==> src/rtl/seg_scan_pkg.sv <==
// Shared types and helpers for the multiplexed 7-segment scanner.
// Holds the scan state enum, the dark segment pattern and a digit extractor.
package seg_scan_pkg;

    typedef enum logic [1:0] {
        OFF,
        BLANK,
        DRIVE
    } scan_state_e;

    localparam logic [6:0] SEG_OFF    = 7'h7F;
    localparam int         MAX_DIGITS = 16;
    localparam int         EXT_W      = 7 * MAX_DIGITS;

    // Pick digit idx out of a packed bus, digit 0 in the low bits.
    function automatic logic [6:0] seg_digit(
        input logic [EXT_W-1:0] bus,
        input int unsigned      idx
    );
        return bus[7*idx +: 7];
    endfunction

endpackage

==> src/rtl/seg_scan_mux_scan_slot_timer.sv <==
// Slot cycle counter for the segment scanner.
// Ports: clk, reset (async, high), clear (sync), slot_end, blank_end.
module scan_slot_timer #(
    parameter int REFRESH_DIV  = 50000,
    parameter int BLANK_CYCLES = 500
) (
    input  logic clk,
    input  logic reset,
    input  logic clear,
    output logic slot_end,
    output logic blank_end
);

    localparam int CW = $clog2(REFRESH_DIV);
    localparam int BE = (BLANK_CYCLES == 0) ? 0 : BLANK_CYCLES - 1;

    logic [CW-1:0] cnt_q;
    logic [CW-1:0] cnt_d;

    always_comb begin
        cnt_d = clear ? '0 : cnt_q + 1'b1;
    end

    always_ff @(posedge clk or posedge reset) begin
        if (reset) begin
            cnt_q <= '0;
        end else begin
            cnt_q <= cnt_d;
        end
    end

    assign slot_end  = (cnt_q == CW'(REFRESH_DIV - 1));
    // With no blank gap the BLANK state is never entered.
    assign blank_end = (BLANK_CYCLES != 0) && (cnt_q == CW'(BE));

endmodule

==> src/rtl/seg_scan_mux.sv <==
// Time-multiplexed 7-segment driver: one digit per slot, blank gap first.
// Ports: clk, reset, enable, seg_in, [blink_mask], seg_out, an, digit_idx,
// frame_start. Optional blink support under macro SEG_SCAN_BLINK_EN.
module seg_scan_mux
    import seg_scan_pkg::*;
#(
    parameter int NUM_DIGITS   = 8,
    parameter int REFRESH_DIV  = 50000,
    parameter int BLANK_CYCLES = 500,
    parameter int BLINK_FRAMES = 64
) (
    input  logic                          clk,
    input  logic                          reset,
    input  logic                          enable,
    input  logic [7*NUM_DIGITS-1:0]       seg_in,
`ifdef SEG_SCAN_BLINK_EN
    input  logic [NUM_DIGITS-1:0]         blink_mask,
`endif
    output logic [6:0]                    seg_out,
    output logic [NUM_DIGITS-1:0]         an,
    output logic [$clog2(NUM_DIGITS)-1:0] digit_idx,
    output logic                          frame_start
);

    localparam int          IW   = $clog2(NUM_DIGITS);
    localparam logic [IW-1:0] LAST = IW'(NUM_DIGITS - 1);
    localparam scan_state_e ENTRY = (BLANK_CYCLES == 0) ? DRIVE : BLANK;

    scan_state_e state_q, state_d;
    logic [IW-1:0] digit_q, digit_d;
    logic [6:0] snap_q, snap_d;
    logic [6:0] seg_q, seg_d;
    logic [NUM_DIGITS-1:0] an_q, an_d;
    logic fs_q, fs_d;
    logic tmr_clear, slot_end, blank_end, blink_dark;
    logic [EXT_W-1:0] seg_ext;

    assign seg_ext = EXT_W'(seg_in);

    scan_slot_timer #(
        .REFRESH_DIV (REFRESH_DIV),
        .BLANK_CYCLES(BLANK_CYCLES)
    ) u_timer (
        .clk      (clk),
        .reset    (reset),
        .clear    (tmr_clear),
        .slot_end (slot_end),
        .blank_end(blank_end)
    );

    always_comb begin
        state_d   = state_q;
        digit_d   = digit_q;
        snap_d    = snap_q;
        fs_d      = 1'b0;
        tmr_clear = 1'b0;
        if (!enable) begin
            state_d   = OFF;
            digit_d   = '0;
            tmr_clear = 1'b1;
        end else begin
            unique case (state_q)
                OFF: begin
                    state_d   = ENTRY;
                    digit_d   = '0;
                    snap_d    = seg_digit(seg_ext, 0);
                    fs_d      = 1'b1;
                    tmr_clear = 1'b1;
                end
                BLANK: begin
                    if (blank_end) state_d = DRIVE;
                end
                DRIVE: begin
                    if (slot_end) begin
                        tmr_clear = 1'b1;
                        state_d   = ENTRY;
                        digit_d   = (digit_q == LAST) ? '0 : digit_q + 1'b1;
                        snap_d    = seg_digit(seg_ext, int'(digit_d));
                        fs_d      = (digit_q == LAST);
                    end
                end
                default: state_d = OFF;
            endcase
        end
    end

    // Outputs are registered from next-state values so they line up
    // with the state they describe.
    always_comb begin
        an_d  = '1;
        seg_d = SEG_OFF;
        if (state_d == DRIVE && !blink_dark) begin
            an_d[digit_d] = 1'b0;
            seg_d         = snap_d;
        end
    end

    always_ff @(posedge clk or posedge reset) begin
        if (reset) begin
            state_q <= OFF;
            digit_q <= '0;
            snap_q  <= SEG_OFF;
            seg_q   <= SEG_OFF;
            an_q    <= '1;
            fs_q    <= 1'b0;
        end else begin
            state_q <= state_d;
            digit_q <= digit_d;
            snap_q  <= snap_d;
            seg_q   <= seg_d;
            an_q    <= an_d;
            fs_q    <= fs_d;
        end
    end

`ifdef SEG_SCAN_BLINK_EN
    localparam int FW = (BLINK_FRAMES > 1) ? $clog2(BLINK_FRAMES) : 1;

    logic [FW-1:0] fcnt_q, fcnt_d;
    logic phase_q, phase_d;

    // Frame counter advances on wrap pulses only; a restart from OFF
    // begins frame 0 in the visible phase.
    always_comb begin
        fcnt_d  = fcnt_q;
        phase_d = phase_q;
        if (state_d == OFF) begin
            fcnt_d  = '0;
            phase_d = 1'b0;
        end else if (fs_d && state_q != OFF) begin
            if (fcnt_q == FW'(BLINK_FRAMES - 1)) begin
                fcnt_d  = '0;
                phase_d = ~phase_q;
            end else begin
                fcnt_d = fcnt_q + 1'b1;
            end
        end
    end

    always_ff @(posedge clk or posedge reset) begin
        if (reset) begin
            fcnt_q  <= '0;
            phase_q <= 1'b0;
        end else begin
            fcnt_q  <= fcnt_d;
            phase_q <= phase_d;
        end
    end

    assign blink_dark = phase_d & blink_mask[digit_d];
`else
    // Blink support absent; parameter kept for a uniform interface.
    assign blink_dark = 1'b0 & (|BLINK_FRAMES);
`endif

    assign seg_out     = seg_q;
    assign an          = an_q;
    assign digit_idx   = digit_q;
    assign frame_start = fs_q;

endmodule

==> config.mk <==
export PLATFORM = ihp-sg13g2
export DESIGN_NAME = seg_scan_mux
export DESIGN_NICKNAME = d
export VERILOG_FILES = /design/src/rtl/seg_scan_pkg.sv /design/src/rtl/seg_scan_mux_scan_slot_timer.sv /design/src/rtl/seg_scan_mux.sv
export SDC_FILE = /design/constraint.sdc
export NUM_CORES = 1
export LEC_CHECK = 0
export BUFFER_PORTS_ARGS = -buffer_cell sg13g2_buf_2
export CAP_MARGIN = 20
export CORE_MARGIN = 25
export CORE_UTILIZATION = 58
export DETAILED_ROUTE_END_ITERATION = 7
export PLACE_DENSITY = 0.89
export SYNTH_ARGS = -nofsm -noshare
export SYNTH_HDL_FRONTEND = slang
export SYNTH_SLANG_ARGS = --single-unit
==> constraint.sdc <==
create_clock -name clk -period 4.25 [get_ports clk]
set_clock_uncertainty 0.2 [all_clocks]
set_input_delay 0.85 -clock clk [delete_from_list [all_inputs] [get_ports clk]]
set_output_delay 0.85 -clock clk [all_outputs]
set_load 0.02 [all_outputs]
==> results by group, run 1 <==
Status
  • Outcome: finished clean

Clock network
  • Root buf cell: buf_4
  • CTS tree: built
  • Clk sinks: 44
  • Clk Latency, worst-skew pair: ~0.23 ns
  • CTS Buf Count: 9
  • Number of post-CTS setup repair buffers: 0
  • Clock buffer depth: 2
  • Clk slew on worst S/H paths: ~0.05 ns
  • # hold bufs at CTS: 0
  • Post-cts sizing count: 0
  • H-Tree Depth: 3

STA
  • Worst Tran Pin Value: roughly 0.47 ns
  • RSZ-0062 raised after global routing: no
  • Final hold slack: 0.119 ns
  • Tmin final: approximately 2.1 ns
  • Final setup violation count: 0
  • Hold Vio Cnt, Final: 0
  • TNS Setup: 0 ns
  • Final Max Slew Viols: 0
  • Slew Limit Headroom: 0.814
  • Max Fclk: about 470 MHz
  • Final worst path period share: 0.502
  • Max-fanout violation count: 0

Drt
  • Pre-antenna DRT Iters: 4
  • Drt wl/cell: just under 30 um
  • Post-route ant nets: 0
  • Via density: roughly 6.5
  • Vias: around 2500
  • DRT Wirelength: about 11000 um
  • Residual DRC: 0
  • Detailed Route Iter0 Violations: between 150 and 200

Setup path
  • Crit path kind: flip-flop to output pin
  • CP Launch Point: digit_idx[0]
  • Worst Path Required: 3.20 ns
  • Crit-path most repeated cell: buf_1
  • Reg2reg path depth: 7
  • Critical Path Start Type: flip-flop
  • Critical path fanouts, max: 8
  • Max stage delay on crit path: between 0.3 and 0.4 ns
  • Worst r2r src: u_timer.cnt_q[2]
  • CP max-delay cell: dfrbpq_1
  • CP cell instances: buf_1 > buf_1 > buf_2
  • CP endpoint kind: output pin
  • Critical Path AT: between 1 and 1.5 ns

Yosys
  • Post-Synthesis Cells: ~290
  • Post-synthesis sequential area ratio: 0.464
  • Syn. warnings: 1
  • Net Count, Synth: ~340
  • Biggest area consumer among synthesized cells: dfrbpq_1
  • Yosys top cell area share: 0.464
  • Mapped Avg Cell Area: about 16 um^2
  • Mapped cell area: approximately 4600 um^2
  • #FFs+latches synth: 44
  • Synth cell types: 32
  • Synth top area cells: dfrbpq_1, mux2_1, nor2_1

Flow run
  • Total of max-cap violations: 0

Global route
  • GRT Overall Usage: 0.0790
  • Overflow after GRT: 0
  • Largest net degree at the start of global routing: 9
  • First-pass GRT wire length: 17200 um
  • Vias in the first global route: around 2400
  • Antenna violations before repair: 0

Die
  • Die H: 140 um
  • Row count: 23
  • Num ports: 78
  • Die width: ~140 um
  • Tapcell count: 0
  • Core Area: between 7000 and 8000 um^2
  • Die ar.: 19500 um^2
  • Initial Utilization: 0.602

Placement
  • Port bufs: 77
  • Routability Congestion: just under 0.6
  • Cell Area, Placed: 5350 um^2
  • Dpl hpwl: 8900 um

Power
  • P_int: roughly 0.68 mW
  • Final Power: about 0.79 mW
  • Pwr dens: between 100 and 150 nW/um^2
  • Sequential power share: 0.721
  • Sw Share: 0.149
  • Clk network pwr share: 0.216
  • Worst IR Drop VDD: 0.00150 V
  • P_sw: approximately 0.12 mW
  • Leakage: between 150 and 200 nW
  • Comb pwr share: 0.063

Final layout
  • Layout net count: 437
  • Ant diodes: 0
  • Fraction of layout cells with a size suffix above 1: 0.239
  • Filler Cells Inserted: between 300 and 400
  • Layout area overhead: 18.5%
  • Finished layout cell area: roughly 5500 um^2

Min path
  • Hold Path Depth: 1
  • Hold/Removal Path Class: flip-flop to flip-flop
  • Min-delay src: u_timer.cnt_q[0]
[cells by family after synthesis]
kind of cell	count (synthesis)	synth area share
mux	16	0.0753
xor+xnor	16	0.0500
compound gates	45	0.113
flops	44	0.464
buf+inv	45	0.0660
simple gates	119	0.232
[cell usage after synthesis]
| cell | n |
|---|---|
| mux2_1 | 13 |
| inv_1 | 27 |
| nor2b_1 | 2 |
| a21oi_1 | 11 |
| nand2_1 | 21 |
| nor3_1 | 12 |
| xnor2_1 | 7 |
| nand3_1 | 7 |
| buf_1 | 13 |
| a21o_1 | 5 |
| nand2b_1 | 5 |
| nor4_1 | 6 |
| and4_1 | 1 |
| nor2_1 | 32 |
| nand4_1 | 9 |
| o21ai_1 | 5 |
| or4_2 | 1 |
| or4_1 | 3 |
| mux4_1 | 3 |
| xor2_1 | 9 |
| a22oi_1 | 9 |
| nor4_2 | 2 |
| a221oi_1 | 15 |
| or3_2 | 1 |
| dfrbpq_1 | 44 |
| buf_8 | 1 |
| and3_1 | 2 |
| buf_2 | 3 |
| or2_1 | 3 |
| nand2_2 | 1 |
| and2_1 | 11 |
| buf_4 | 1 |
[path summary, 6_finish.rpt]
kind	end	slack [ns]
setup / recovery	digit_idx[0]	2.12
hold / removal	u_timer.cnt_q[0]	0.12
setup reg to reg	an[5]	2.19
hold reg to reg	u_timer.cnt_q[0]	0.12
max in group asynchronous	frame_start	2.57
min in group asynchronous	seg_out[2]	0.72
[stage by stage]
| stage | instances | worst slack [ns] | util |
|---|---|---|---|
| after floorplan | 285 | 2.22 | - |
| after detailed placement | 367 | 2.11 | 0.694 |
| final | 380 | 2.12 | 0.713 |
| after global placement | 367 | 2.18 | 0.694 |
| after CTS | 380 | 2.10 | 0.713 |
| after global routing | 380 | 1.98 | 0.713 |
[flip-flops by register name, summed over array words and instances (netlist names)]
register	flops
digit_idx	3
an	8
frame_start	1
snap_q	7
state_q	2
u_timer.cnt_q	16
seg_out	7
[cells in the final DEF, fill, tap and decap left out, types with 2 or more instances in the layout]
cell type and n:
xnor2_1 7, dfrbpq_1 44, nor4_1 6, buf_2 77
or2_1 3, buf_1 23, a22oi_1 9, nand2b_1 5
a21o_1 5, and2_1 11, nand3_1 7, nand2_1 21
a21oi_1 11, o21ai_1 5, nand4_1 9, nor2_1 32
buf_4 9, a221oi_1 15, and3_1 2, nor3_1 12
or4_1 3, inv_1 31, xor2_1 9, mux2_1 13
nor2b_1 2, nor4_2 2, mux4_1 3
[power by group through the flow]
stage | Sequential, mW | Combinational (mW) | Clock, mW
after detailed placement | 0.580 | 0.0486 | 0
after global placement | 0.579 | 0.0469 | 0
final | 0.573 | 0.0498 | 0.172
after global routing | 0.572 | 0.0546 | 0.192
after floorplan | 0.579 | 0.0233 | 0
after CTS | 0.572 | 0.0496 | 0.174
[layer usage]
metal   track usage  wire (um)  vias to the layer above
Metal2        0.223       6080                     1137
Metal5            0          0                        -
Metal4      0.00304        745                        0
Metal3        0.105       4300                      118
Metal1            -          -                     1222
[cell type report]
cell class              instances  area [um^2]  share of cell area
clock buffers                   9          131              0.0237
clock inverters                 4         21.8             0.00395
inverters                      27          147              0.0267
multi-input cells             196         2190               0.397
flip-flops and latches         44         2160               0.391
repair buffers                100          865               0.157
[critical path: cells and delay by family (launching register included)]
kind	cells	cell delay, ns
buffers and inverters	3	0.55
flip-flops	1	0.31
No activity file was read; power rests on OpenSTA's default activity.
==> inputs of run 2 (changes only) <==
--- a/config.mk
+++ b/config.mk
@@ -5,12 +5,13 @@
 export SDC_FILE = /design/constraint.sdc
 export NUM_CORES = 1
 export LEC_CHECK = 0
+export ABC_AREA = 1
 export BUFFER_PORTS_ARGS = -buffer_cell sg13g2_buf_2
 export CAP_MARGIN = 20
 export CORE_MARGIN = 25
-export CORE_UTILIZATION = 58
+export CORE_UTILIZATION = 53
 export DETAILED_ROUTE_END_ITERATION = 7
-export PLACE_DENSITY = 0.89
+export PLACE_DENSITY = 0.83
 export SYNTH_ARGS = -nofsm -noshare
 export SYNTH_HDL_FRONTEND = slang
 export SYNTH_SLANG_ARGS = --single-unit
==> constraint.sdc (replaced) <==
create_clock -name clk -period 2.14 [get_ports clk]
set_clock_uncertainty 0.2 [all_clocks]
set_input_delay 0.428 -clock clk [delete_from_list [all_inputs] [get_ports clk]]
set_output_delay 0.428 -clock clk [all_outputs]
set_load 0.02 [all_outputs]
==> results by group, run 2 <==
Drt
  • Detailed Route Iter0 Violations: 153 (was 199)
  • Drt wl/cell: 23.2 um (was 29.3 um)
  • Post-route ant nets: 0 (unchanged)
  • Pre-antenna DRT Iters: 4 (unchanged)
  • Via density: 5.63 (was 6.52)
  • DRT Wirelength: 9830 um (was 11100 um)
  • Vias: 2389 (was 2477)
  • Residual DRC: 0 (unchanged)

Setup path
  • CP endpoint kind: flip-flop (was output pin)
  • R2R setup slack: 0.42 ns (was 2.19 ns)
  • Max stage delay on crit path: 0.23 ns (was 0.31 ns)
  • Buf+Inv Stages, Crit Path: 2 (was 3)
  • Critical Path Start Type: flip-flop (unchanged)
  • Reg2reg path depth: 9 (was 7)
  • Critical Path AT: 1.61 ns (was 1.08 ns)
  • CP delay by family, top: simple AND/OR/NAND/NOR gates (was buffers and inverters)
  • CP cell instances: nand4_1 > nor3_1 > nand3_1 > buf_1 > nor2_1 > inv_1 > nand2_2 > nand3_1 > nor2_1 (was buf_1 > buf_1 > buf_2)
  • Worst r2r src: u_timer.cnt_q[8] (was u_timer.cnt_q[2])
  • Critical path fanouts, max: 8 (unchanged)
  • Worst Path Required: 2.03 ns (was 3.20 ns)
  • CP max-delay cell: dfrbpq_1 (unchanged)
  • RR Endpoint: an[4] (was an[5])
  • Crit path kind: flip-flop to flip-flop (was flip-flop to output pin)

Placement
  • Routability Congestion: 0.574 (was 0.584)
  • Post-place setup slack: 0.456 ns (was 2.11 ns)
  • Dpl hpwl: 8210 um (was 8900 um)
  • Port bufs: 77 (unchanged)

Global route
  • Overflow after GRT: 0 (unchanged)
  • Vias in the first global route: 2456 (was 2426)
  • GRT Overall Usage: 0.0687 (was 0.0790)
  • Antenna violations before repair: 0 (unchanged)
  • First-pass GRT wire length: 15200 um (was 17200 um)
  • Largest net degree at the start of global routing: 9 (unchanged)

STA
  • Max-fanout violation count: 0 (unchanged)
  • Final worst slack: 0.422 ns (was 2.12 ns)
  • Hold Vio Cnt, Final: 0 (unchanged)
  • Final hold slack: 0.0889 ns (was 0.119 ns)
  • Final Max Slew Viols: 0 (unchanged)
  • Worst Tran Pin Value: 0.338 ns (was 0.466 ns)
  • Final setup violation count: 0 (unchanged)
  • Slew Limit Headroom: 0.865 (was 0.814)
  • Tmin final: about 1.7 ns
  • Final worst path period share: 0.803
  • Max Fclk: between 500 and 600 MHz
  • TNS Setup: 0 ns (unchanged)
  • RSZ-0062 raised after global routing: no (unchanged)

Yosys
  • Biggest area consumer among synthesized cells: dfrbpq_1 (unchanged)
  • Yosys top cell area share: 0.477 (was 0.464)
  • Top FF cell, synth: dfrbpq_1 (unchanged)
  • Mapped Avg Cell Area: 13.9 um^2 (was 16.3 um^2)
  • Post-Synthesis Cells: 325 (was 285)
  • Net Count, Synth: 384 (was 344)
  • Synth top area cells: dfrbpq_1, nor2_1, nand2_1 (was dfrbpq_1, mux2_1, nor2_1)
  • Post-synth top cells: nor2_1, nand2_1, dfrbpq_1 (was dfrbpq_1, nor2_1, inv_1)
  • Mapped cell area: 4520 um^2 (was 4650 um^2)
  • #FFs+latches synth: 44 (unchanged)
  • Syn. warnings: 1 (unchanged)
  • Most frequent cell after synthesis: nor2_1 (was dfrbpq_1)
  • Synth cell types: 26 (was 32)
  • Post-synthesis sequential area ratio: 0.477 (was 0.464)

Clock network
  • CTS tree: built (unchanged)
  • Clk Latency, worst-skew pair: 0.23 ns (about the same)
  • Post-cts sizing count: 0 (unchanged)
  • H-Tree Depth: 3 (unchanged)
  • Clk slew on worst S/H paths: 0.05 ns (about the same)
  • Number of post-CTS setup repair buffers: 0 (unchanged)
  • # hold bufs at CTS: 0 (unchanged)
  • CTS Buf Count: 9 (unchanged)
  • Clock buffer depth: 2 (unchanged)
  • Clk sinks: 44 (unchanged)
  • Root buf cell: buf_4 (unchanged)

Min path
  • Min-delay src: u_timer.cnt_q[0] (unchanged)
  • Hold Path Depth: 1 (unchanged)
  • Hold Path Sink: u_timer.cnt_q[0] (unchanged)
  • Hold/Removal Path Class: flip-flop to flip-flop (unchanged)

Power
  • Comb pwr share: 0.079 (was 0.063)
  • P_int: 1.37 mW (was 0.676 mW)
  • Leakage: 202 nW (was 166 nW)
  • Clk network pwr share: 0.207 (was 0.216)
  • P_sw: 0.253 mW (was 0.118 mW)
  • Sequential power share: 0.714 (was 0.721)
  • Worst IR Drop VDD: 0.00257 V (was 0.00150 V)
  • Sw Share: 0.156 (was 0.149)
  • Pwr dens: 300 nW/um^2 (was 144 nW/um^2)

Die
  • Tapcell count: 0 (unchanged)
  • Die ar.: 20300 um^2 (was 19500 um^2)
  • Initial Utilization: 0.544 (was 0.602)
  • Die H: 142 um (was 140 um)
  • Num ports: 78 (unchanged)
  • Core Area: 8320 um^2 (was 7720 um^2)
  • Row count: 24 (was 23)
  • Die width: 142 um (was 140 um)

Final layout
  • Commonest non-fill, non-tap cell in the layout: buf_2 (unchanged)
  • Commonest cells after routing, fill and taps aside: buf_2, nor2_1, nand2_1 (was buf_2, dfrbpq_1, nor2_1)
  • Layout net count: 481 (was 437)
  • Ant diodes: 0 (unchanged)
  • Layout area overhead: 19.7% (was 18.5%)
  • Filler Cells Inserted: 456 (was 370)
  • Most flops, register: u_timer.cnt_q (unchanged)
  • Fraction of layout cells with a size suffix above 1: 0.267 (was 0.239)
  • Max reg flops: 16 (unchanged)

Status
  • Outcome: finished clean (unchanged)

Flow run
  • Total of max-cap violations: 0 (unchanged)
[run 2: how the worst max path moves through the flow]
stage                                 start  endpoint  slack (ns)  cells past startpoint
final                      u_timer.cnt_q[8]     an[4]        0.42                      9
after global routing      u_timer.cnt_q[14]     an[4]        0.27                      9
after CTS                 u_timer.cnt_q[14]     an[4]        0.45                      9
after detailed placement  u_timer.cnt_q[14]     an[7]        0.46                      9
after global placement    u_timer.cnt_q[14]     an[4]        0.57                      9
after floorplan                       reset     an[0]        0.54                      1
[run 2: power groups by stage]
| stage | clock network [mW] | logic (mW) | registers, mW |
|---|---|---|---|
| 2_1_floorplan | 0 | 0.0750 | 1.17 |
| 3_3_place_gp | 0 | 0.124 | 1.17 |
| 3_5_place_dp | 0 | 0.127 | 1.17 |
| 4_1_cts | 0.345 | 0.128 | 1.16 |
| 5_1_grt | 0.377 | 0.142 | 1.16 |
| 6_report | 0.336 | 0.128 | 1.16 |
[run 2: layout make-up]
class	count	area (um^2)	area share
clock inverter	4	21.8	0.00402
sequential	44	2160	0.398
inverter	42	236	0.0436
multi-input combinational	232	2050	0.379
timing repair buffer	93	816	0.151
clock buffer	9	131	0.0241
[run 2: layer usage]
| metal | track usage | vias up | routed length, um |
|---|---|---|---|
| Metal5 | 0 | - | 19 |
| Metal4 | 0.000699 | 2 | 274 |
| Metal3 | 0.106 | 47 | 4220 |
| Metal2 | 0.177 | 1054 | 5320 |
| Metal1 | - | 1286 | - |
[run 2: logic make-up after synthesis]
logic type / Yosys count / share of synthesized area
xor gates and xnor gates: 1 / 0.00321
DFF: 44 / 0.477
buffers and inverters: 49 / 0.0690
AOI/OAI and AO/OA: 31 / 0.0697
and+or+nand+nor: 200 / 0.381
[run 2: per-stage QoR]
step                instances  total power [mW]  cell area, um^2  utilization
floorplan                 325              1.24             4520            -
global placement          411              1.30             5260        0.633
detailed placement        411              1.30             5260        0.633
CTS                       424              1.63             5410        0.651
global route              424              1.68             5410        0.651
finish                    424              1.62             5410        0.651
==> inputs of run 3 (changes only) <==
==> constraint.sdc (replaced) <==
create_clock -name clk -period 1.6 [get_ports clk]
set_clock_uncertainty 0.2 [all_clocks]
set_input_delay 0.32 -clock clk [delete_from_list [all_inputs] [get_ports clk]]
set_output_delay 0.32 -clock clk [all_outputs]
set_load 0.02 [all_outputs]
==> results by group, run 3 (synthesis gave the netlist of run 2 again) <==
Status
  • Outcome: finished clean (unchanged)

Die
  • Num ports: 78 (unchanged)
  • Core Area: 8320 um^2 (unchanged)
  • Die width: 142 um (unchanged)
  • Die H: 142 um (unchanged)
  • Initial Utilization: 0.544 (unchanged)
  • Row count: 24 (unchanged)
  • Tapcell count: 0 (unchanged)
  • Die ar.: 20300 um^2 (unchanged)

Min path
  • Hold/Removal Path Class: input pin to flip-flop (was flip-flop to flip-flop)
  • Hold Path Sink: state_q[1] (was u_timer.cnt_q[0])
  • Min-delay src: enable (was u_timer.cnt_q[0])
  • Hold Path Depth: 3 (was 1)

Final layout
  • Most flops, register: u_timer.cnt_q (unchanged)
  • FF+latch area: 2160 um^2 (about the same)
  • Layout net count: 504 (was 481)
  • Max reg flops: 16 (unchanged)
  • Ant diodes: 0 (unchanged)
  • Util after Layout: 0.682 (was 0.651)
  • Commonest cells after routing, fill and taps aside: buf_2, nor2_1, nand2_1 (unchanged)
  • Filler Cells Inserted: 442 (was 456)
  • Layout area overhead: 25.5% (was 19.7%)
  • Multi-input gate area in the final layout: 2080 um^2 (was 2050 um^2)
  • Commonest non-fill, non-tap cell in the layout: buf_2 (unchanged)
  • Fraction of layout cells with a size suffix above 1: 0.300 (was 0.267)

STA
  • Max Fclk: 658 MHz (was 582 MHz)
  • Worst Tran Pin Value: 0.330 ns (was 0.338 ns)
  • Final setup violation count: 0 (unchanged)
  • Max-fanout violation count: 0 (unchanged)
  • Final worst path period share: 0.950 (was 0.803)
  • Final worst slack: 0.0792 ns (was 0.422 ns)
  • Slew Limit Headroom: 0.868 (was 0.865)
  • Final Max Slew Viols: 0 (unchanged)
  • Hold Vio Cnt, Final: 0 (unchanged)
  • Tmin final: 1.52 ns (was 1.72 ns)

Placement
  • Routability Congestion: 0.575 (was 0.574)
  • Dpl hpwl: 8450 um (was 8210 um)
  • Port bufs: 77 (unchanged)
  • Post-place setup slack: 0.0703 ns (was 0.456 ns)

Setup path
  • Buf+Inv Stages, Crit Path: 2 (unchanged)
  • CP delay by family, top: simple AND/OR/NAND/NOR gates (unchanged)
  • RR Endpoint: an[7] (was an[4])
  • Worst Path Required: 1.50 ns (was 2.03 ns)
  • Critical path fanouts, max: 4 (was 8)
  • CP max-delay cell: dfrbpq_1 (unchanged)
  • CP endpoint kind: flip-flop (unchanged)
  • Critical Path Start Type: flip-flop (unchanged)
  • R2R setup slack: 0.08 ns (was 0.42 ns)
  • Worst r2r src: u_timer.cnt_q[11] (was u_timer.cnt_q[8])
  • Max stage delay on crit path: 0.19 ns (was 0.23 ns)
  • Reg2reg path depth: 9 (unchanged)
  • WP depth: 9 (unchanged)
  • CP cell instances: inv_1 > nand3_1 > nor3_2 > nand3_1 > buf_2 > a21oi_2 > nand2_2 > nor2b_2 > nor2b_2 (was nand4_1 > nor3_1 > nand3_1 > buf_1 > nor2_1 > inv_1 > nand2_2 > nand3_1 > nor2_1)
  • Critical Path AT: 1.42 ns (was 1.61 ns)
  • Crit path kind: flip-flop to flip-flop (unchanged)
  • CP Launch Point: u_timer.cnt_q[11] (was u_timer.cnt_q[8])

Clock network
  • H-Tree Depth: 3 (unchanged)
  • CTS Buf Count: 9 (unchanged)
  • Root buf cell: buf_4 (unchanged)
  • Clock buffer depth: 2 (unchanged)
  • Clk Latency, worst-skew pair: 0.23 ns (about the same)
  • Clk slew on worst S/H paths: 0.05 ns (about the same)
  • CTS tree: built (unchanged)
  • Clk sinks: 44 (unchanged)

Drt
  • DRT Wirelength: 10200 um (was 9830 um)
  • Pre-antenna DRT Iters: 4 (unchanged)
  • Post-route ant nets: 0 (unchanged)
  • Vias: 2526 (was 2389)
  • Residual DRC: 0 (unchanged)
  • Metal3 wire length: 4490 um (was 4220 um)
  • DR WL Metal4: 386 um (was 274 um)
  • Metal2 wire length: 5330 um (was 5320 um)
  • Detailed Route Iter0 Violations: 160 (was 153)
  • Via density: 5.65 (was 5.63)
  • Drt wl/cell: 22.9 um (was 23.2 um)

Global route
  • First-pass GRT wire length: 15700 um (was 15200 um)
  • Largest net degree at the start of global routing: 9 (unchanged)
  • Antenna violations before repair: 0 (unchanged)
  • GRT Overall Usage: 0.0706 (was 0.0687)
  • Overflow after GRT: 0 (unchanged)
  • Vias in the first global route: 2584 (was 2456)

Power
  • Pwr dens: 384 nW/um^2 (was 300 nW/um^2)
  • Worst IR Drop VDD: 0.00345 V (was 0.00257 V)
  • Leakage: 189 nW (was 202 nW)

Flow run
  • Total of max-cap violations: 0 (unchanged)
[run 3: cell types whose count changed in the layout (fill, tap and decap cells not counted), sizes merged]
cell	before	now
buf	102	125
[run 3: power by group]
group | total, mW | switching, mW | internal, mW
logic | 0.181 | 0.0927 | 0.0885
clock network | 0.447 | 0.233 | 0.214
registers | 1.55 | 0.0172 | 1.53
[run 3: timing repair]
| item | in CTS | in global routing |
|---|---|---|
| setup buffers | 0 | 9 |
| resized for setup | 0 | 14 |
| endpoints found under the hold margin | 0 | 0 |
| endpoints found under the setup margin | 0 | 27 |
| hold buffers | 0 | 0 |
[run 3: layout make-up]
type	instances	share of cell area
flip-flops and latches	44	0.381
repair buffers	116	0.184
clock buffers	9	0.0230
clock inverters	4	0.00384
multi-input cells	232	0.366
inverters	42	0.0416
[run 3: worst max path at each step]
stage | end
after floorplan | an[0]
after global placement | seg_out[0]
after detailed placement | seg_out[2]
after CTS | seg_out[4]
after global routing | an[7]
final | an[7]
[run 3: routing by layer]
layer	GRT usage	part of all wire
Metal2	0.176	0.52
Metal5	0	0.0015
Metal4	0	0.038
Metal3	0.114	0.44
[run 3: per-stage QoR]
| step | area [um^2] | total power, mW | hold slack, ns | std cells | TNS [ns] |
|---|---|---|---|---|---|
| after CTS | 5570 | 2.19 | 0.0943 | 438 | 0 |
| after global placement | 5410 | 1.74 | 0.0693 | 424 | 0 |
| after global routing | 5680 | 2.26 | 0.0992 | 447 | -0.109 |
| after detailed placement | 5420 | 1.75 | 0.0820 | 425 | 0 |
| final | 5680 | 2.18 | 0.110 | 447 | 0 |
| after floorplan | 4520 | 1.67 | 0.0552 | 325 | 0 |
[run 3: tightest hold or removal path, cell delays in order]
cell	delay, ns
buf_2	0.09
nand2_2	0.05
inv_2	0.04
